### src/rtl/conv_window_mult.sv
// 3x3 sliding-window builder over a raster pixel stream; each window tap is
// multiplied by its kernel weight and presented in the adder tree's input order.
module conv_window_mult #(
    parameter int unsigned PIX_WIDTH = 8,
    parameter int unsigned KW_WIDTH  = 16,
    parameter int unsigned WIDTH     = 32,
    parameter int unsigned IMG_W     = 32,
    parameter int unsigned IMG_H     = 32
) (
    input  logic                  clk,
    input  logic                  rst,
    input  logic                  w_load,
    input  logic [3:0]            w_addr,
    input  logic [KW_WIDTH-1:0]   w_data,
    input  logic                  in_valid,
    output logic                  in_ready,
    input  logic [PIX_WIDTH-1:0]  in_pixel,
    output logic [8:0][WIDTH-1:0] prod,
    output logic                  out_valid,
    output logic                  frame_done
);
    localparam int unsigned CW = $clog2(IMG_W);
    localparam int unsigned RW = $clog2(IMG_H);
    localparam int unsigned PW = PIX_WIDTH + KW_WIDTH + 1;
    localparam int unsigned MW = (PW > WIDTH) ? PW : WIDTH;
    localparam logic [CW-1:0] LAST_COL = CW'(IMG_W - 1);
    localparam logic [RW-1:0] LAST_ROW = RW'(IMG_H - 1);

    logic [8:0][KW_WIDTH-1:0]       weight;
    logic [CW-1:0]                  col;
    logic [RW-1:0]                  row;
    logic [PIX_WIDTH-1:0]           lb0 [IMG_W];
    logic [PIX_WIDTH-1:0]           lb1 [IMG_W];
    logic [2:0][2:0][PIX_WIDTH-1:0] win;
    logic                           emit_q;
    logic                           last_q;
    logic                           accept;
    logic [8:0][WIDTH-1:0]          prod_c;

    // Weight writes own the cycle; pixel intake waits.
    assign in_ready = rst & ~w_load;
    assign accept   = in_valid & in_ready;

    // Zero-extended pixel times signed weight, wrapped to WIDTH bits.
    function automatic logic [WIDTH-1:0] tap_mult(input logic [PIX_WIDTH-1:0] pix,
                                                  input logic [KW_WIDTH-1:0]  w);
        logic signed [MW-1:0] a;
        logic signed [MW-1:0] b;
        logic signed [MW-1:0] p;
        a = MW'($signed({1'b0, pix}));
        b = MW'($signed(w));
        p = a * b;
        return p[WIDTH-1:0];
    endfunction

    always_ff @(posedge clk or negedge rst) begin
        if (!rst) begin
            weight <= '0;
        end else if (w_load && (w_addr <= 4'd8)) begin
            weight[w_addr] <= w_data;
        end
    end

    // Raster position of the pixel being accepted.
    always_ff @(posedge clk or negedge rst) begin
        if (!rst) begin
            col <= '0;
            row <= '0;
        end else if (accept) begin
            if (col == LAST_COL) begin
                col <= '0;
                row <= (row == LAST_ROW) ? '0 : row + RW'(1);
            end else begin
                col <= col + CW'(1);
            end
        end
    end

    // Line buffers hold the two previous rows; contents need no reset.
    always_ff @(posedge clk) begin
        if (accept) begin
            lb1[col] <= in_pixel;
            lb0[col] <= lb1[col];
        end
    end

    always_ff @(posedge clk or negedge rst) begin
        if (!rst) begin
            win    <= '0;
            emit_q <= 1'b0;
            last_q <= 1'b0;
        end else begin
            emit_q <= accept && (col >= CW'(2)) && (row >= RW'(2));
            last_q <= accept && (col == LAST_COL) && (row == LAST_ROW);
            if (accept) begin
                for (int r = 0; r < 3; r++) begin
                    win[r][0] <= win[r][1];
                    win[r][1] <= win[r][2];
                end
                win[0][2] <= lb0[col];
                win[1][2] <= lb1[col];
                win[2][2] <= in_pixel;
            end
        end
    end

    for (genvar t = 0; t < 9; t++) begin : g_tap
        assign prod_c[t] = tap_mult(win[t / 3][t % 3], weight[t]);
    end

    always_ff @(posedge clk or negedge rst) begin
        if (!rst) begin
            prod       <= '0;
            out_valid  <= 1'b0;
            frame_done <= 1'b0;
        end else begin
            out_valid  <= emit_q;
            frame_done <= last_q;
            if (emit_q) begin
                prod <= prod_c;
            end
        end
    end

endmodule

### config.mk
export PLATFORM = asap7
export DESIGN_NAME = conv_window_mult
export DESIGN_NICKNAME = d
export VERILOG_FILES = /design/src/rtl/conv_window_mult.sv
export SDC_FILE = /design/constraint.sdc
export NUM_CORES = 2
export LEC_CHECK = 0
export ABC_AREA = 1
export BUFFER_PORTS_ARGS = -buffer_cell BUFx4_ASAP7_75t_R
export CORE_MARGIN = 0.5
export CORE_UTILIZATION = 30
export CORNER = BC
export DETAILED_ROUTE_END_ITERATION = 16
export GPL_TIMING_DRIVEN = 0
export PLACE_DENSITY = 0.58
export SLEW_MARGIN = 20
export SYNTH_ARGS = -nofsm -noshare
export SYNTH_HDL_FRONTEND = slang
export SYNTH_SLANG_ARGS = --single-unit
### constraint.sdc
# times in ps, capacitances in fF
create_clock -name clk -period 722 [get_ports clk]
set_input_delay 72.2 -clock clk [delete_from_list [all_inputs] [get_ports clk]]
set_output_delay 72.2 -clock clk [all_outputs]
set_load 1 [all_outputs]
-- Yosys cells after proc, flatten, opt, wreduce, memory -nomap -nowiden
Memories as Yosys holds them, arrays and structs flattened. A register that Yosys moved wholly into a read port is not among the register bits.
Index checks and enable logic that the tools add are counted.
W data, S select, Z words.
- register bits: 510
- bits in latches: 0
- RAM bits: 512
- memory bits (read-only): 0
- input bits: 32
- output and inout bits: 291
- word-level logic and storage cells: 70
- memories: 2
- memories (name ; depth ; width ; rd ports ; clocked after memory_dff ; wr ports ; line ; text):
    lb0 ; 32 ; 8 ; 1 ; 1 ; 1 ; 32 ; logic [PIX_WIDTH-1:0] lb0 [IMG_W];
    lb1 ; 32 ; 8 ; 1 ; 0 ; 1 ; 33 ; logic [PIX_WIDTH-1:0] lb1 [IMG_W];
- add/sub/neg operators: 2
- multipliers: 9
- divide/modulo/power cells: 0
- order comparisons: 5
- equal/unequal tests: 2
- shift-type cells: 0
- multiplexer cells: 7
- bitwise gates (word level): 3
- reductions and logical operators: 8
- operators with widths (operator ; number):
    $mul A9 B16 Y25 ; 9
    $bwmux W144 ; 1
    $demux W16 S4 ; 1
    $mux W16 ; 1
    $add A5 B1 Y5 const B ; 2
    $eq A5 B5 Y1 const B ; 2
    $ge A5 B2 Y1 const B ; 2
    $mux W5 ; 2
    $logic_and A1 B1 Y1 ; 6
    $lt A4 B5 Y1 const B ; 1
    $ge A4 B1 Y1 const B ; 1
    $le A4 B4 Y1 const B ; 1
    $and A1 B1 Y1 ; 2
    $mux W1 ; 2
    $reduce_and A2 Y1 ; 1
    $logic_not A1 Y1 ; 1
    $not A1 Y1 ; 1

-- Depth between registers and ports, before layout
- word-level depth: 5
- mapped depth: 23
- mapped depth without buffers: 21

-- Worst setup path before layout
OpenSTA, ideal clock, no wires.
- path type: reg-to-reg
- start point: reg win[65] (netlist name)
- end point: reg prod[278] (netlist name)
- arrival: 514.4 ps
- required time: 707.2 ps
- path slack: 192.9 ps
- cell stages (with the launch flop): 19
- clock period less this slack: 529.1 ps
- path through: DFFASRHQNx1 BUFx2 NOR2x1 XOR2x2 AND2x2 AO21x1 INVx1 FAx1 FAx1 INVx1 FAx1 NOR2x1 INVx1 AND2x2 AO221x1 AOI21x1 OAI21x1 XOR2x2 AO21x1
- longest elaborated chain between the ends: 1
- RTL lines (element ; line ; text):
    from (decl) ; 34 ; logic [2:0][2:0][PIX_WIDTH-1:0] win;
    from (signal, indexed assignment) ; 97 ; win[r][0] <= win[r][1];
    from (signal, indexed assignment) ; 98 ; win[r][1] <= win[r][2];
    $mul A9 B16 Y25 ; 52 ; p = a * b;
    to (signal assigned) ; 120 ; prod <= prod_c;
    to (decl) ; 18 ; output logic [8:0][WIDTH-1:0] prod,
No other way between the ends.
A chain may end at the register's enable or synchronous reset.

-- Worst setup path in the final report
Ends and elaborated chain as after synthesis.

==> results.md <==
- The largest individual stage delay along the critical path comes from the cell FAx1_ASAP7_75t_R.
- The synthesized design contains 967 register bits.
- The first detailed-routing pass ran for 6 iterations.
- The peak per-stage delay on the critical path is approximately 110 ps.
- The mean area per synthesized cell is 0.117 um2.
- Synthesis handed over a netlist of 10577 instances.
- Of the total synthesized cell area, the portion taken by AND, OR, NAND and NOR gates is 0.222.
- The worst hold path startpoint is w_data[1].
- STA puts the critical path data required time at a little under 800 ps.
- The final layout contains routed wiring with a total length of 32800 um.
- Setup repair after global routing left no endpoint under its margin.
- The HPWL reported at the end of detailed placement is 26200 um.
- Fill cells in the final layout number 20022.
- The unique cell type count in the Yosys netlist is 47.
- The combined flip-flop and latch cell area is 322 um2.
- The remaining global-route overflow is 0.
- The combinational family with the most area after synthesis is simple AND/OR/NAND/NOR gates.
- Headroom to the max-slew limit came out at 0.146.
- The first global-routing pass estimated 47700 um of wire.
- The clock-pin slew of the registers on the worst-case setup and hold paths is 15 ps.
- For this run, the leading register cell type out of synthesis is DFFHQNx1_ASAP7_75t_R.
- The number of buffers on the longest clock path is 3.
- The multi-input logic area is 755 um2.
- In this run the critical register-to-register path is launched from win[65].
- The most common cell in the synthesized netlist is INVx1_ASAP7_75t_R.
- The max-slew violation total from the final report was 0.
- The worst setup path is of the register to register kind.
- CTS saw roughly 970 sinks.
- The highest fanout seen on the critical path is 9.
- Of the synthesized area, sequential elements account for 0.261.
- Relative to the synthesized area, the layout overhead comes to 9.40%.
- In the global route stage, overall resource usage came out at 0.0918.
- The post-synthesis compound-gate area fraction was 0.165.
- The count of H-tree levels built during CTS is 2.
- The shortest period the worst path allows is 581 ps.
- The run finished with clean final reports.
- The number of nets in the layout is 12281.
- By area the synthesized netlist is led by NOR2x1_ASAP7_75t_R, DFFASRHQNx1_ASAP7_75t_R, FAx1_ASAP7_75t_R, DFFHQNx1_ASAP7_75t_R, INVx1_ASAP7_75t_R.
- The clock insertion delay at the later pin of the skew report is between 90 and 100 ps.
- The root buffer selected by CTS is BUFx16f_ASAP7_75t_R.
- The final estimated routing congestion in global placement is 0.590.
- The die covers 4240 um2.
- The setup skew after layout is 19.2 ps.
- The cell type contributing the most total cell area after synthesis is NOR2x1_ASAP7_75t_R.
- The hold buffer count at cts is 27.
- The number of vias in the routed layout is 85674.
- The routed wire length on M3 is around 17000 um.
- The initial utilization of the core area, before any placement, comes to 0.301.
- Of the available clock period, the critical path in the final layout requires 0.804.
- The quantity of gates resized following cts is 0.
- Of the cells placed in the final design, the portion with a size suffix greater than 1 is 0.214.
- The hold violation count in the final report came to 0.
- The share of Yosys cell area claimed by the top area cell type is 0.147.
- The cell area that synthesis handed to floorplanning was 1230 um2.
- The total clock buffers created by CTS is 57.
- The critical path endpoint category is a register.
- The M4 layer wire length in the routed design is 2710 um.
- Of the total synthesized cell area, the portion taken by full adders, half adders and majority gates is 0.136.
- The first routing iteration left 1937 violations.
- The signal arrival time at the worst endpoint is 649 ps.
- In this run the worst setup path begins at win[65].
- The placeable core region is 4100 um2.
- The count of input and output buffers is between 300 and 400.
- After detailed routing, the average wire length per cell comes to 2.69 um.
- The top cell family by delay on the critical path is adder cells.
- Sorting the synthesized cells by how often they occur yields INVx1_ASAP7_75t_R, NOR2x1_ASAP7_75t_R, AO21x1_ASAP7_75t_R.
- The via count of the first global-routing pass is between 70000 and 80000.
- The pre-CTS worst setup slack is 145 ps.
- Setup violations remaining at the end of the flow were counted as 0.
- Based on the critical path, the design can be clocked at up to 1720 MHz.
- The type of the most critical hold path is input pin to register.
- The critical path goes through BUFx2 -> NOR2x1 -> XOR2x2 -> AND2x2 -> AO21x1 -> INVx1 -> FAx1 -> FAx1 -> INVx1 -> FAx1 -> NOR2x1 -> INVx1 -> AND2x2 -> AO221x1 -> AOI21x1 -> OAI21x1 -> XOR2x2 -> AO21x1.
- For this run, the number of Yosys warnings is 1.
- TritonCTS built the clock tree.
- The number of antenna diodes in the final layout is 0.
- After synthesis, the share of flip-flops with an asynchronous set or reset is 0.471.
- The final antenna-violating net count is 0.
- The chip width is 65.1 um.
- Of the total synthesized cell area, the portion taken by XOR and XNOR cells is 0.0906.
- The transition time at the pin with the least slew margin is 273 ps.
- The number of DRC violations after detailed routing is 0.
- The number of setup buffers added after CTS is 0.
- Together, buffers and inverters on the worst path number 4.
- The pin count of the biggest net entering global routing is 100.
- In this run the count of I/O pins placed on the die edge is 323.
- The y dimension of the die is 65.1 um.
- The tool flagged a number of max-cap violations equal to 0.
- The worst setup slack after layout is 141 ps.
- Using the TritonRoute via totals, the vias-per-cell ratio works out to 7.02.
- Row generation in the floorplan step produced 237 rows.
- The worst setup path is launched from a register.
- The detailed router put a total of 12700 um of wire on M2.
kinds of logic after synthesis:
group / after synthesis
simple gates: 3072
buf+inv: 3054
compound gates: 1962
flops: 967
fa+ha+maj: 827
xor+xnor: 694
other cells: 1
flip-flops by register name (all words and copies together) (netlist names):
signal and cells:
emit_q 1, last_q 1, frame_done 1, weight 144
lb0 256, win 72, prod 225, lb1 256
col 5, row 5, out_valid 1
stage by stage:
| stage | utilization | area [um2] | setup TNS, ps | hold WS, ps | instances |
|---|---|---|---|---|---|
| after global placement | 0.319 | 1310 | -9431 | 31.1 | 12063 |
| after CTS | 0.329 | 1350 | 0 | 0.859 | 12203 |
| after floorplan | - | 1250 | 0 | 30.8 | 11031 |
| final | 0.329 | 1350 | 0 | 17.2 | 12207 |
| after detailed placement | 0.319 | 1310 | 0 | 31.9 | 12068 |
| after global routing | 0.329 | 1350 | 0 | 10.3 | 12207 |
worst reg2reg max path, stage by stage, from the launching register on:
cell and delay [ps]:
DFFASRHQNx1_ASAP7_75t_R 39, BUFx2_ASAP7_75t_R 30, NOR2x1_ASAP7_75t_R 28, XOR2x2_ASAP7_75t_R 28
AND2x2_ASAP7_75t_R 15, AO21x1_ASAP7_75t_R 29, INVx1_ASAP7_75t_R 17, FAx1_ASAP7_75t_R 108
FAx1_ASAP7_75t_R 58, INVx1_ASAP7_75t_R 19, FAx1_ASAP7_75t_R 51, NOR2x1_ASAP7_75t_R 19
INVx1_ASAP7_75t_R 10, AND2x2_ASAP7_75t_R 22, AO221x1_ASAP7_75t_R 26, AOI21x1_ASAP7_75t_R 12
OAI21x1_ASAP7_75t_R 10, XOR2x2_ASAP7_75t_R 27, AO21x1_ASAP7_75t_R 15
metal layers:
| metal | track usage | vias to the layer above |
|---|---|---|
| M1 | - | 31101 |
| M2 | 0.217 | 50010 |
| M3 | 0.197 | 4213 |
| M4 | 0.0172 | 348 |
| M5 | 0.0125 | 2 |
| M6 | 0 | 0 |
| M7 | 0 | - |
path summary, 6_finish.rpt:
check | to | slack, ps | depth (start not counted)
worst max-delay path | prod[278] | 141 | 18
worst min-delay path | weight[129] | 17 | 3
worst max register to register | prod[278] | 141 | 18
worst min register to register | frame_done | 25 | 1
max in group asynchronous | win[22] | 469 | 9
min in group asynchronous | prod[197] | 27 | 4
area by class of cell:
type,count,area share
multi-input cells,6555,0.560
flip-flops and latches,967,0.239
inverters,2390,0.0778
plain buffers,664,0.0375
repair buffers,355,0.0279
clock buffers,76,0.0226
well taps,713,0.0154
tie cells,455,0.0148
clock inverters,32,0.00518
cells in the final DEF, fill, tap and decap left out, types with 146 or more instances in the layout:
cell / instances
NOR2x1_ASAP7_75t_R: 2077
DFFASRHQNx1_ASAP7_75t_R: 455
BUFx4_ASAP7_75t_R: 318
XOR2x2_ASAP7_75t_R: 585
FAx1_ASAP7_75t_R: 804
AO22x1_ASAP7_75t_R: 222
AOI21x1_ASAP7_75t_R: 146
TIEHIx1_ASAP7_75t_R: 455
DFFHQNx1_ASAP7_75t_R: 512
BUFx2_ASAP7_75t_R: 636
AND2x2_ASAP7_75t_R: 417
OAI21x1_ASAP7_75t_R: 190
AO21x1_ASAP7_75t_R: 1080
NAND2x1_ASAP7_75t_R: 379
INVx1_ASAP7_75t_R: 2373
Power is not shown: default switching activity piles up to over one toggle a cycle in this logic, so the estimate is an artifact.
